### src/rtl/rv32i_types.sv
// Shared RV32I cache/memory types used by the I-cache and D-cache line
// adaptors and by the memory arbiter.
package rv32i_types;

   localparam int S_LINE     = 256;
   localparam int S_BURST    = 64;
   localparam int LINE_BEATS = S_LINE / S_BURST;

   typedef logic [31:0]         rv32i_word;
   typedef logic [S_LINE-1:0]   llc_cacheline;
   typedef logic [S_BURST-1:0]  burst_word;

endpackage

### src/rtl/icache_line_adaptor_if.sv
// Physical-memory burst bus between a line adaptor (master) and the
// memory arbiter or physical memory (slave).
interface icache_line_adaptor_if;
   import rv32i_types::*;

   rv32i_word address_o;
   logic      read_o;
   logic      write_o;
   burst_word burst_o;
   burst_word burst_i;
   logic      resp_i;

   modport master (
      output address_o, read_o, write_o, burst_o,
      input  burst_i, resp_i
   );

   modport slave (
      input  address_o, read_o, write_o, burst_o,
      output burst_i, resp_i
   );

endinterface

### src/rtl/icache_line_adaptor.sv
// Converts 256-bit I-cache line transfers into four ascending 64-bit beats
// on the memory burst bus. Every output comes from a register or from the
// state register alone, so no input reaches an output combinationally.
module icache_line_adaptor
   import rv32i_types::*;
(
   input  logic                   clk,
   input  logic                   rst,
   input  rv32i_word              address_i,
   input  logic                   read_i,
   input  logic                   write_i,
   input  llc_cacheline           line_i,
   output llc_cacheline           line_o,
   output logic                   resp_o,
   icache_line_adaptor_if.master  mem
);

   typedef enum logic [1:0] {
      IDLE,
      RD_BURST,
      WR_BURST,
      DONE
   } line_adaptor_state_t;

   line_adaptor_state_t                    state_q;
   logic [1:0]                             cnt_q;
   rv32i_word                              addr_q;
   logic [LINE_BEATS-1:0][S_BURST-1:0]     lineBeats_q;
   logic [LINE_BEATS-1:0][S_BURST-1:0]     writeBuf_q;

   // Main FSM: accepts a request in IDLE (read wins over write), counts
   // acknowledged beats through the burst, then spends one cycle in DONE.
   // The read line lives in its own register so write-backs never disturb it.
   always_ff @(posedge clk) begin
      if (rst) begin
         state_q     <= IDLE;
         cnt_q       <= '0;
         addr_q      <= '0;
         lineBeats_q <= '0;
         writeBuf_q  <= '0;
      end else begin
         case (state_q)
            IDLE: begin
               if (read_i) begin
                  addr_q  <= address_i & 32'hFFFF_FFE0;
                  state_q <= RD_BURST;
               end else if (write_i) begin
                  addr_q     <= address_i & 32'hFFFF_FFE0;
                  writeBuf_q <= line_i;
                  state_q    <= WR_BURST;
               end
            end
            RD_BURST: begin
               if (mem.resp_i) begin
                  lineBeats_q[cnt_q] <= mem.burst_i;
                  cnt_q              <= cnt_q + 2'd1;
                  if (cnt_q == 2'd3) begin
                     state_q <= DONE;
                  end
               end
            end
            WR_BURST: begin
               if (mem.resp_i) begin
                  cnt_q <= cnt_q + 2'd1;
                  if (cnt_q == 2'd3) begin
                     state_q <= DONE;
                  end
               end
            end
            DONE: begin
               cnt_q   <= '0;
               state_q <= IDLE;
            end
            default: begin
               state_q <= IDLE;
            end
         endcase
      end
   end

   // Outputs decoded purely from registered state.
   always_comb begin
      resp_o      = (state_q == DONE);
      line_o      = lineBeats_q;
      mem.address_o = addr_q;
      mem.read_o  = (state_q == RD_BURST);
      mem.write_o = (state_q == WR_BURST);
      mem.burst_o = '0;
      if (state_q == WR_BURST) begin
         mem.burst_o = writeBuf_q[cnt_q];
      end
   end

endmodule

### src/flat_wrapper.sv
// flat-port wrapper written by rule: the top's interface ports become plain ports
module icache_line_adaptor_flat import rv32i_types::*;
  (clk, rst, address_i, read_i, write_i, line_i, line_o, resp_o, mem_address_o, mem_read_o, mem_write_o, mem_burst_o, mem_burst_i, mem_resp_i);
  icache_line_adaptor_if mem_i ();
  input  logic clk;
  input  logic rst;
  input  rv32i_word address_i;
  input  logic read_i;
  input  logic write_i;
  input  llc_cacheline line_i;
  output llc_cacheline line_o;
  output logic resp_o;
  output wire logic [$bits(mem_i.address_o)-1:0] mem_address_o;
  output wire logic [$bits(mem_i.read_o)-1:0] mem_read_o;
  output wire logic [$bits(mem_i.write_o)-1:0] mem_write_o;
  output wire logic [$bits(mem_i.burst_o)-1:0] mem_burst_o;
  input wire logic [$bits(mem_i.burst_i)-1:0] mem_burst_i;
  input wire logic [$bits(mem_i.resp_i)-1:0] mem_resp_i;
  assign mem_address_o = mem_i.address_o;
  assign mem_read_o = mem_i.read_o;
  assign mem_write_o = mem_i.write_o;
  assign mem_burst_o = mem_i.burst_o;
  assign mem_i.burst_i = mem_burst_i;
  assign mem_i.resp_i = mem_resp_i;
  icache_line_adaptor u_core (.clk(clk), .rst(rst), .address_i(address_i), .read_i(read_i), .write_i(write_i), .line_i(line_i), .line_o(line_o), .resp_o(resp_o), .mem(mem_i));
endmodule
### config.mk
export PLATFORM = asap7
export DESIGN_NAME = icache_line_adaptor_flat
export DESIGN_NICKNAME = d
export VERILOG_FILES = /design/src/rtl/rv32i_types.sv /design/src/rtl/icache_line_adaptor_if.sv /design/src/rtl/icache_line_adaptor.sv /design/src/flat_wrapper.sv
export SDC_FILE = /design/constraint.sdc
export NUM_CORES = 1
export LEC_CHECK = 0
export BUFFER_PORTS_ARGS = -buffer_cell BUFx4_ASAP7_75t_R
export CORE_ASPECT_RATIO = 0.6
export CORE_MARGIN = 3
export CORE_UTILIZATION = 50
export CORNER = TC
export CTS_BUF_LIST = BUFx16f_ASAP7_75t_R
export CTS_CLUSTER_SIZE = 10
export DETAILED_ROUTE_END_ITERATION = 10
export PLACE_DENSITY = 0.76
export SYNTH_ARGS = -nofsm -noshare
export SYNTH_HDL_FRONTEND = slang
export SYNTH_SLANG_ARGS = --single-unit
### constraint.sdc
# times in ps, capacitances in fF
create_clock -name clk -period 260 [get_ports clk]
set_clock_uncertainty 15 [all_clocks]
set_input_delay 39 -clock clk [delete_from_list [all_inputs] [get_ports clk]]
set_output_delay 39 -clock clk [all_outputs]
set_load 2 [all_outputs]
# == After elaboration in Yosys (flattened, before gate mapping) ==
# Index checks and enable logic that the tools add are counted.
# totals
regBits,548
out_inout_bits,355
# classes
add_sub_neg,1
order_cmp,2
eq_ne,7
n_mux,15
bitwise_logic,1
reduce_logical,10
# op_table
operator,count
$bwmux W256,1
$mux W64,3
$bmux W64 S2,1
$demux W64 S2,1
$mux W32,2
$mux W2,5
$eq A2 B2 Y1 const B,3
$pmux W2 S3,1
$reduce_and A2 Y1,3
$reduce_and A3 Y1,2
$ne A2 B1 Y1 const B,2
$pmux W2 S2,1
$reduce_bool A2 Y1,2
$lt A2 B3 Y1 const B,1
$ne A3 B3 Y1 const B,1
$add A2 B1 Y2 const B,1
$eq A2 B1 Y1 const B,1
$ge A2 B1 Y1 const B,1
$logic_not A2 Y1,1
$reduce_or A2 Y1,1
$logic_and A1 B1 Y1,1
$not A1 Y1,1

# == Logic depth before layout (Yosys ltp) ==
# Gate-level depths: netlist (run 1).
# depth
depth_word,5
mapped_depth,6
ltp_nobuf,3

# == Least setup slack after synthesis (run 1) ==
# Ideal clock, no wire load.
# synth_timing
path_kind,register -> output
startpoint,register u_core.state_q[0]
endpoint,output mem_burst_o[54]
arrival_ps,218.4
required_ps,206.0
slack_ps,-12.4
path_stages_with_launch,6
path_buffers,3
path_cell_list,DFFHQNx1 -> BUFx3 -> AND2x2 -> BUFx2 -> BUFx2 -> OA21x2
# synth_between
elab_chain_len,2
# synth_lines
item,line,rtl
start: declaration,icache_line_adaptor.sv:25,line_adaptor_state_t state_q;
start signal: assignment,icache_line_adaptor.sv:36,state_q <= IDLE;
start signal: assignment,icache_line_adaptor.sv:46,state_q <= RD_BURST;
start signal: assignment,icache_line_adaptor.sv:50,state_q <= WR_BURST;
$eq A2 B2 Y1,n/a,
net mem_write_o,flat_wrapper.sv:15,output wire logic [$bits(mem_i.write_o)-1:0] mem_write_o;
$mux W64,icache_line_adaptor.sv:89,if (state_q == WR_BURST) begin
end: declaration,flat_wrapper.sv:16,output wire logic [$bits(mem_i.burst_o)-1:0] mem_burst_o;
# The timed path passes the listed nets, and every way through them passes these cells.

# == Worst setup path in the final report (run 1) ==
# layout_timing
startpoint,register u_core.cnt_q[0]
endpoint,output mem_burst_o[53]
# layout_between
elab_chain_len,3
# layout_lines
item,line,rtl
start: declaration,icache_line_adaptor.sv:26,logic [1:0] cnt_q;
start signal: assignment,icache_line_adaptor.sv:56,cnt_q <= cnt_q + 2'd1;
start signal: assignment,icache_line_adaptor.sv:64,cnt_q <= cnt_q + 2'd1;
$bmux W64 S2,icache_line_adaptor.sv:90,mem.burst_o = writeBuf_q[cnt_q];
$mux W64 (not written as such),icache_line_adaptor.sv:90,
$mux W64,icache_line_adaptor.sv:89,
# Every way passes these cells. The select of a mux whose other input is x is not followed.

==> reports/qor.csv, run 1 <==
metric,value,unit
Hold Path Origin,line_i[228],
Clock Latency Late Sink,87,ps
Die H,27.2,um
Post-Synthesis Cells,2772,
"CP delay by family, top",buffers and inverters,
post-synthesis cell type count,25,
Vias/cell,8.01,
post-synthesis xor/xnor area fraction,0.0429,%
"count leader, synth",INVx1,
max incr delay on CP,78,ps
Area Overhead vs Synth,35.4,%
crit path time final,387,ps
Worst Reg-to-Reg Cells,6,
fraction of layout cells with a size suffix above 1,50.2,%
adder-cell share of the synthesized area,0,%
Critical Path RT,206,ps
GRT Total Usage,12.9,%
kind of critical path,flip-flop to output port,
clk sinks,543,
top cell types by occurrence after synthesis,"611 x INVx1, 543 x DFFHQNx1, 412 x OA211x2",
PortBufs,701,
Mapped Area,374,um^2
Placer Congestion,0.590,
largest family of logic cells by synthesized area,compound AO/OA/AOI/OAI gates,
Reg power frac,35.4,%
post-route cell area,507,um^2
DRT Wirelength,12800,um
Synth Flop Type,DFFHQNx1,
Antenna Cells,0,
clock tree from TritonCTS,done,
Compound-Gate Fraction of Synth Area,29.1,%
setup ws final,-127,ps
num rows,77,
Fin. Hold Viols,0,
DP HPWL,9200,um
"most used cell, CP",BUFx12f,
Hold Path End,u_core.writeBuf_q[228],
area taken by multi-input logic gates,162,um^2
WP buf/inv,3,
pwr dens,18200,mW/mm^2
clock buffer depth,3,
DRC errors left,0,
relative slew slack,14.7,%
cell taking the most area after synthesis,DFFHQNx1,
cells along the critical path,BUFx12f -> BUFx12f -> NAND2x1 -> OA211x2 -> OA21x2 -> BUFx4,
NetSw,0.00289,W
P_int,0.00633,W
Storage cell area,158,um^2
Hold/Removal Path Class,input port to flip-flop,
Pins Over Slew Limit,0,
Area contributors post-synth,"DFFHQNx1 42%, AOI221x1 14%, OA211x2 13%, INVx1 7.1%, OR4x1 7.0%",
core box area,733,um^2
antenna-violating nets left,0,
Vias,32800,
Net Sw Frac,31.3,%
RSZ-0062 raised after global routing,true,
post-DR wirelength/cell,3.12,um
Yosys reg bits,543,
R2R Setup Slk,-52,ps
Simple-Gate Fraction of Synth Area,14.1,%
Fillers,3135,
Setup WS pre-CTS,-29.6,ps
post-synthesis sequential area ratio,42.3,%
peak supply drop,8.54,mV
Synth Area per Inst,0.135,um^2
max cap viols,0,
failing checks,negative setup slack,
CP endpoint kind,output port,
grt ovf,0,
1st-iter DRT viols,1009,
largest net degree at the start of global routing,117,
Synthesis Warnings,1,
DR pass1 iterations,4,
top cell type's share of synthesized area,42.3,%
root buffer cell,BUFx16f,
Comb power frac,35.7,%
nets@finish,4239,
die area,0.00112,mm^2
clock-pin slew on the worst setup and hold paths,14,ps
setup violators final,609,
critical path peak fanout,14,
period utilization,149,%
first-pass GRT wire length,18300,um
Num CTS Buffers,60,
"Max stage delay cell, worst path",DFFHQNx3,
Die Width,41.3,um
Worst-Margin Slew,273,ps
IO Pins,712,
status,"finished, violations left",
Initial Util,51.0,%
Leakage Power,517,nW
Clk pwr share,28.9,%
asr flop ratio synth,0,%
R2R Path End,u_core.line_o[210],
Hold Crit Depth,4,
startpoint types,flip-flop,
fmax,2580,MHz
Post-DP Area,446,um^2
Overall Power,0.00922,W
crit path DAT,333,ps
vias in the first global route,30500,
htree depth,2,
worst r2r src,u_core.cnt_q[0],
## power groups by stage
stage	clock network, W	registers (W)	logic [W]
final	0.00267	0.00326	0.00329
after global routing	0.00275	0.00328	0.00340
after CTS	0.00266	0.00326	0.00322
after detailed placement	0	0.00332	0.00297
after global placement	0	0.00332	0.00294
after floorplan	0	0.00329	0.00218
## cells in the final DEF, fill, tap and decap left out
master,synthesis,routed
AND3x1,68,67
AND2x2,3,1
NAND2x2,1,7
BUFx8,0,1
BUFx16f,0,61
BUFx4,0,679
DFFHQNx2,0,2
XNOR2x2,1,1
INVx3,0,1
BUFx6f,8,112
AO31x2,3,3
BUFx12f,12,16
NAND2x1,130,124
AND2x4,0,2
OA221x2,1,1
INVx1,611,628
BUFx5,0,1
BUFx4f,14,16
BUFx2,200,465
BUFx3,79,63
DFFHQNx1,543,540
OA211x2,412,412
OA21x2,69,69
AOI221x1,257,257
INVx2,1,4
OR4x1,258,257
OR2x2,29,29
AND3x4,0,1
DFFHQNx3,0,1
INVx4,0,3
INVx8,0,2
OR5x1,2,2
OR3x1,2,2
AO33x2,2,2
OR4x2,0,1
INVx6,0,1
TIELOx1,1,5
NOR2x1,65,65
BUFx10,0,4
## how the worst max path moves through the flow
stage,startpoint,end,slack (ps),cells after the start
global route,u_core.cnt_q[0],mem_burst_o[53],-135,6
detailed placement,u_core.cnt_q[0],mem_burst_o[37],-30,6
finish,u_core.cnt_q[0],mem_burst_o[53],-127,6
floorplan,u_core.cnt_q[1],mem_burst_o[10],0.3,5
CTS,u_core.cnt_q[0],mem_burst_o[11],-121,6
global placement,u_core.cnt_q[0],mem_burst_o[34],-29,6
## tightest hold or removal path, cell delays in order
cell	delay, ps
BUFx2	13
BUFx4	21
OR4x1	13
OA211x2	22
## timing repair
item,in CTS,in global routing
cloned,3,3
gates resized for setup,71,25
endpoints found under the hold margin,531,0
hold buffers,465,0
setup buffers,7,2
pin swaps,2,7
setup endpoints to repair,595,609
## area by class of cell
class,instances,area share (%)
inverter,612,5.33
tie,5,0.0432
clock inverter,27,0.288
clock buffer,61,3.86
sequential,543,31.3
multi-input combinational,1303,32.0
timing repair buffer,1357,26.1
tap,193,1.11
## flip-flops by register name, indices dropped and copies added, names as in the netlist
register / flops
u_core.line_o: 256
u_core.writeBuf_q: 256
u_core.mem.address_o: 27
u_core.cnt_q: 2
u_core.state_q: 2
## layer usage
metal  track usage (%)  vias up  routed length (um)
M3                26.6     2677                6190
M7                   0        -                   0
M4                4.62      762                1430
M5                7.87        8                1390
M6                   0        2                   5
M2                24.0    17500                3800
M1                   -    11900                   -
## kinds of logic (layout without fill, tap and decap cells)
| kind of cell | after synthesis | count (layout) |
|---|---|---|
| buffers and inverters | 925 | 2057 |
| DFF | 543 | 543 |
| and+or+nand+nor | 558 | 558 |
| xor gates and xnor gates | 1 | 1 |
| other | 1 | 5 |
| AOI/OAI and AO/OA | 744 | 744 |
## through the flow
step,setup TNS [ps],instances,utilization [%],hold WS [ps]
after global placement,-5504,3533,60.9,42.3
after detailed placement,-5895,3533,60.9,42.8
after CTS,-22953,4096,68.9,0.144
final,-26597,4101,69.1,7.82
after floorplan,0,2776,-,40.6
after global routing,-29745,4101,69.1,4.41
Note: power is estimated with default switching activity, not from simulation.
==> inputs of run 2 (changes only) <==
--- a/config.mk
+++ b/config.mk
@@ -5,6 +5,7 @@
 export SDC_FILE = /design/constraint.sdc
 export NUM_CORES = 1
 export LEC_CHECK = 0
+export ABC_AREA = 1
 export BUFFER_PORTS_ARGS = -buffer_cell BUFx4_ASAP7_75t_R
 export CORE_ASPECT_RATIO = 0.6
 export CORE_MARGIN = 3
==> run 2 against run 1 <==
  * The flow finishes with violations (negative hold slack, negative setup slack)
  * Synthesized area up 0.65%
  * Cell count up 14%
  * Flip-flop and latch count unchanged
  * Largest cell class is now buffers
  * Register-to-register slack worse by 47 ps
  * Core utilization up 6.6 points
  * Routed wire length up 20%
  * Largest power group is now registers
  * Critical path depth unchanged
==> reports/qor.csv, run 2 <==
metric,value,unit,change
status,"finished, violations left",,
failing checks,"negative hold slack, negative setup slack",,
first-pass GRT wire length,19900,um,+9.1%
Worst-Margin Slew,293,ps,+19.8 ps
Vias/cell,7.83,,-2.1%
crit path DAT,327,ps,-6 ps
GRT Total Usage,14.3,%,+1.4 points
period utilization,146,%,-2.4 points
Die H,27.3,um,+0.25%
1st-iter DRT viols,714,,-29%
Post-Synthesis Cells,2885,,+4.1%
top cell type's share of synthesized area,42.0,%,-0.27 points
Hold/Removal Path Class,input port to flip-flop,,
DP HPWL,9900,um,+7.6%
pwr dens,16700,mW/mm^2,-8.1%
fraction of layout cells with a size suffix above 1,43.7,%,-6.5 points
Storage cell area,158,um^2,about the same
crit path time final,381,ps,-6.37 ps
Area Overhead vs Synth,47.8,%,
largest net degree at the start of global routing,74,,-37%
post-synthesis cell type count,29,,+16%
Pins Over Slew Limit,0,,unchanged
Yosys reg bits,543,,unchanged
cells along the critical path,BUFx3 -> NAND2x2 -> BUFx12f -> OA22x2 -> AOI21x1 -> BUFx4f,,
Initial Util,51.2,%,+0.17 points
kind of critical path,flip-flop to output port,,
post-synthesis sequential area ratio,42.0,%,-0.27 points
Overall Power,0.00930,W,+0.92%
CP endpoint kind,output port,,
Clock Latency Late Sink,95,ps,+8 ps
Vias,36500,,+11%
Fin Hold WS,-4.82,ps,-12.6 ps
Antenna Cells,0,,unchanged
DRT Wirelength,15300,um,+20%
DRC errors left,0,,unchanged
startpoint types,flip-flop,,
IO Pins,712,,unchanged
post-synthesis xor/xnor area fraction,0.0852,%,+0.042 points
clock tree from TritonCTS,done,,
Num CTS Buffers,60,,unchanged
max cap viols,0,,unchanged
critical path peak fanout,28,,+14
relative slew slack,8.49,%,-6.2 points
area taken by multi-input logic gates,174,um^2,+7.1%
PortBufs,701,,unchanged
Mapped Area,377,um^2,+0.65%
Compound-Gate Fraction of Synth Area,38.5,%,+9.5 points
Critical Path RT,206,ps,about the same
Area contributors post-synth,"DFFHQNx1 42%, AOI21x1 19%, OAI21x1 8.8%, AO21x1 6.0%, INVx1 5.6%",,
Placer Congestion,0.604,,+2.3%
RSZ-0062 raised after global routing,true,,
nets@finish,4811,,+13%
R2R Setup Slk,-99,ps,-47 ps
Synth Flop Type,DFFHQNx1,,
fmax,2630,MHz,+1.7%
core box area,735,um^2,+0.31%
worst r2r src,u_core.state_q[1],,
"Max stage delay cell, worst path",DFFHQNx1,,
setup violators final,610,,+0.16%
Fillers,2804,,-11%
max incr delay on CP,65,ps,-12 ps
cell taking the most area after synthesis,DFFHQNx1,,
die area,0.00113,mm^2,+0.53%
vias in the first global route,32700,,+7.5%
DR pass1 iterations,5,,+1
asr flop ratio synth,0,%,unchanged
"commonest non-fill, non-tap cells in the layout","774 x BUFx2, 658 x BUFx4, 605 x AOI21x1, 541 x DFFHQNx1, 490 x INVx1",,
clock buffer depth,3,,unchanged
num rows,77,,unchanged
antenna-violating nets left,0,,unchanged
htree depth,2,,unchanged
Fin. Hold Viols,26,,+26
top cell types by occurrence after synthesis,"605 x AOI21x1, 543 x DFFHQNx1, 485 x INVx1",,
Synthesis Warnings,1,,unchanged
peak supply drop,10.3,mV,+21%
"count leader, synth",AOI21x1,,
adder-cell share of the synthesized area,0,%,unchanged
"commonest non-fill, non-tap cell in the layout",BUFx2,,
largest family of logic cells by synthesized area,compound AO/OA/AOI/OAI gates,,
clock-pin slew on the worst setup and hold paths,12,ps,-2 ps
Die Width,41.4,um,+0.28%
Synth Area per Inst,0.131,um^2,-3.3%
grt ovf,0,,unchanged
Simple-Gate Fraction of Synth Area,7.35,%,-6.7 points
post-DR wirelength/cell,3.29,um,+5.3%
worst setup path startpoint,u_core.cnt_q[0],,
Leakage Power,592,nW,+14%
Hold Path Origin,line_i[80],,
root buffer cell,BUFx16f,,
clk sinks,543,,unchanged
sum of negative setup slack,-47625,ps,-21029 ps
setup ws final,-121,ps,+6.37 ps
[run 2: changes by cell type in the layout (fill, tap and decap cells not counted), moves of 119 or more]
| cell | previous run | this run |
|---|---|---|
| OA211x2 | 412 | 0 |
| AO21x1 | 0 | 258 |
| OAI21x1 | 0 | 284 |
| BUFx2 | 465 | 774 |
| INVx1 | 628 | 490 |
| NAND2x1 | 124 | 5 |
| AOI21x1 | 0 | 605 |
| AOI221x1 | 257 | 0 |
[run 2: worst paths after layout]
kind              cells after the start                        to
setup reg to reg                     12    u_core.writeBuf_q[105]
setup / recovery                      6           mem_burst_o[55]
hold / removal                        5     u_core.writeBuf_q[80]
hold reg to reg                       1  u_core.mem.address_o[16]
[run 2: cells by family after synthesis]
| kind of cell | Yosys count |
|---|---|
| AO/OA/AOI/OAI | 1277 |
| XOR/XNOR | 2 |
| buffers and inverters | 781 |
| flip-flops | 543 |
| other | 1 |
| AND/OR/NAND/NOR | 281 |
[run 2: critical path, delay by kind of cell (launching register included)]
family                 cells  cell delay, ps
AO/OA/AOI/OAI              2              51
buffers and inverters      3              80
flip-flops                 1              65
AND/OR/NAND/NOR            1              23
[run 2: final cells by class]
cell class / instances / share of cell area, %
repair buffers: 1797 / 31.7
multi-input cells: 1560 / 31.2
flip-flops and latches: 543 / 28.4
inverters: 487 / 3.89
clock buffers: 61 / 3.51
well taps: 193 / 1.01
clock inverters: 16 / 0.175
tie cells: 5 / 0.0393
[run 2: power breakdown]
part	internal (W)	total [W]	switching (W)
registers	0.00306	0.00332	0.000258
logic	0.00151	0.00330	0.00179
clock network	0.00162	0.00268	0.00106
[run 2: repair_timing]
item	4_1_cts	5_1_grt
resized for setup	68	207
hold buffers	757	16
pin swaps	4	160
cloned	6	40
hold endpoints to repair	538	16
setup endpoints to repair	604	609
setup buffers	13	69
[run 2: metrics by stage]
stage / area, um^2 / worst slack [ps] / cells / utilization [%]
floorplan: 378 / -3.36 / 2889 / -
global placement: 455 / -28.6 / 3685 / 61.8
detailed placement: 455 / -31.7 / 3685 / 61.8
CTS: 535 / -123 / 4537 / 72.7
global route: 557 / -127 / 4662 / 75.7
finish: 557 / -121 / 4662 / 75.7
[run 2: layer usage]
metal	vias to the layer above	track usage (%)	routed length, um
M1	12900	-	-
M5	6	9.49	1900
M3	3313	29.3	7320
M6	0	0	7
M4	1038	5.23	1920
M7	-	0.105	0
M2	19300	26.0	4190
==> inputs of run 3 (changes only) <==
--- a/config.mk
+++ b/config.mk
@@ -11,7 +11,6 @@
 export CORE_MARGIN = 3
 export CORE_UTILIZATION = 50
 export CORNER = TC
-export CTS_BUF_LIST = BUFx16f_ASAP7_75t_R
 export CTS_CLUSTER_SIZE = 10
 export DETAILED_ROUTE_END_ITERATION = 10
 export PLACE_DENSITY = 0.76
==> run 3 against run 2 <==
  * The flow finishes with violations (negative setup slack)
  * Routed wire length grew 22%
  * First-iteration DRC count grew 19%
  * Power grew 9.8%
  * Clock-buffer cell count grew 13
  * Sequential share of layout area shrank 2.9 points
  * Die area is the same
  * Worst hold slack gained 7.8 ps
  * Cell area grew 11%
  * Maximum frequency shrank 8.7%
  * Critical endpoint is now mem_burst_o[10]
  * Largest power group is now combinational cells
  * Highest routed layer is now M7
==> reports/qor.csv, run 3 (synthesized netlist as in run 2, its figures left out) <==
metric,value,unit,change
Comb power frac,41.0,%,+5.5 points
Clk pwr share,26.3,%,-2.5 points
"CP delay by family, top",buffers and inverters,,
DRC errors left,0,,unchanged
Net Sw Frac,34.0,%,+0.60 points
M3 wire len,9220,um,+26%
cells along the critical path,BUFx3 -> NAND2x1 -> INVx4 -> BUFx6f -> AOI22x1 -> AOI21x1 -> BUFx4f,,
num rows,77,,unchanged
htree depth,2,,unchanged
Top Metal Used,M7,,
vias in the first global route,33500,,+2.3%
Clock Latency Late Sink,111,ps,+16 ps
"commonest non-fill, non-tap cells in the layout","1277 x BUFx2, 646 x BUFx4, 605 x AOI21x1, 541 x DFFHQNx1, 477 x INVx1",,
setup ws final,-157,ps,-36.3 ps
failing checks,negative setup slack,,
clock tree from TritonCTS,done,,
root buffer cell,BUFx8,,
CP endpoint kind,output port,,
clk sinks,543,,unchanged
Antenna Cells,0,,unchanged
DRT Wirelength,18700,um,+22%
Pins Over Slew Limit,0,,unchanged
Reg power frac,32.7,%,-3.0 points
crit path time final,417,ps,+36.3 ps
fraction of layout cells with a size suffix above 1,50.9,%,+7.2 points
Num CTS Buffers,60,,unchanged
status,"finished, violations left",,
Leakage Power,687,nW,+16%
1st-iter DRT viols,850,,+19%
DRT M2 WL,4660,um,+11%
Placer Congestion,0.604,,unchanged
grt ovf,0,,unchanged
PortBufs,701,,unchanged
clock buffer depth,3,,unchanged
clock-pin slew on the worst setup and hold paths,12,ps,about the same
GRT Total Usage,14.8,%,+0.48 points
"commonest non-fill, non-tap cell in the layout",BUFx2,,
setup violators final,649,,+6.4%
max incr delay on CP,57,ps,-9 ps
Post-DP Area,455,um^2,unchanged
max cap viols,0,,unchanged
fmax,2400,MHz,-8.7%
post-route cell area,619,um^2,+11%
relative slew slack,25.3,%,+17 points
first-pass GRT wire length,20600,um,+3.2%
pwr dens,16500,mW/mm^2,-1.3%
Worst-Margin Slew,239,ps,-53.7 ps
core box area,735,um^2,unchanged
RSZ-0062 raised after global routing,true,,
Initial Util,51.2,%,unchanged
kind of critical path,flip-flop to output port,,
startpoint types,flip-flop,,
Vias,42000,,+15%
die area,0.00113,mm^2,unchanged
"Max stage delay cell, worst path",DFFHQNx1,,
post-DR wirelength/cell,3.53,um,+7.4%
NetSw,0.00348,W,+12%
Die Width,41.4,um,unchanged
WL M4,2300,um,+20%
final core utilization,84.2,%,+8.5 points
largest net degree at the start of global routing,74,,unchanged
WP buf/inv,4,,+1
DP HPWL,9900,um,unchanged
Vias/cell,7.94,,+1.3%
crit path DAT,363,ps,+36 ps
IO Pins,712,,unchanged
Fin. Hold Viols,0,,-100%
antenna-violating nets left,0,,unchanged
period utilization,160,%,+14 points
Area Overhead vs Synth,64.4,%,
Hold/Removal Path Class,input port to flip-flop,,
Die H,27.3,um,unchanged
critical path peak fanout,10,,-64%
peak supply drop,9.37,mV,-9.4%
Fin Hold WS,2.94,ps,+7.76 ps
nets@finish,5435,,+13%
P_int,0.00674,W,+8.8%
Critical Path RT,206,ps,about the same
DR pass1 iterations,5,,unchanged
[run 3: cell type report]
cell class / count / area [um^2]
fillers: 2360 / 116
repair buffers: 2420 / 239
repair inverters: 1 / 0.146
clock buffers: 74 / 19.8
clock inverters: 3 / 0.408
multi-input cells: 1560 / 174
tie cells: 5 / 0.219
well taps: 193 / 5.63
inverters: 487 / 21.7
flip-flops and latches: 543 / 158
[run 3: worst paths after layout]
kind | startpoint | endpoint | slack [ps] | depth (start not counted)
max reg2reg | u_core.state_q[1] | u_core.writeBuf_q[188] | -114 | 14
max | u_core.cnt_q[0] | mem_burst_o[10] | -157 | 7
min reg2reg | u_core.writeBuf_q[236] | u_core.writeBuf_q[236] | 38 | 1
min | line_i[45] | u_core.writeBuf_q[45] | 3 | 6
[run 3: worst reg2reg max path: stages (launching register included)]
cell	delay, ps
DFFHQNx2	66
BUFx3	26
BUFx6f	18
BUFx6f	17
BUFx6f	17
NAND2x2	14
NOR2x2	17
NAND2x2	18
BUFx6f	25
BUFx12f	27
BUFx12f	18
BUFx6f	22
BUFx12f	17
OAI21x1	16
AOI21x1	20
[run 3: stage by stage]
step	power, W	cells	setup WS, ps	TNS, ps
floorplan	0.00509	2889	-3.36	-793
global placement	0.00586	3685	-28.6	-9800
detailed placement	0.00590	3685	-31.7	-10958
CTS	0.00919	4606	-139	-43211
global route	0.0103	5286	-163	-58532
finish	0.0102	5286	-157	-55079
[run 3: power groups by stage]
stage	Combinational [W]	Clock (W)	Sequential, W
6_report	0.00419	0.00269	0.00334
5_1_grt	0.00425	0.00274	0.00334
4_1_cts	0.00329	0.00261	0.00329
3_5_place_dp	0.00254	0	0.00336
3_3_place_gp	0.00251	0	0.00335
2_1_floorplan	0.00176	0	0.00333
[run 3: metal layers]
metal	up-vias	global-route usage [%]
M1	14100	-
M2	21900	26.8
M3	4535	30.0
M4	1395	5.87
M5	22	9.74
M6	14	0.175
M7	-	0
[run 3: repair_timing]
item | 4_1_cts | 5_1_grt
gates resized for setup | 269 | 305
hold buffers | 768 | 496
pin swaps | 109 | 253
cloned | 46 | 55
setup buffers | 31 | 135
hold endpoints to repair | 543 | 268
endpoints found under the setup margin | 812 | 893
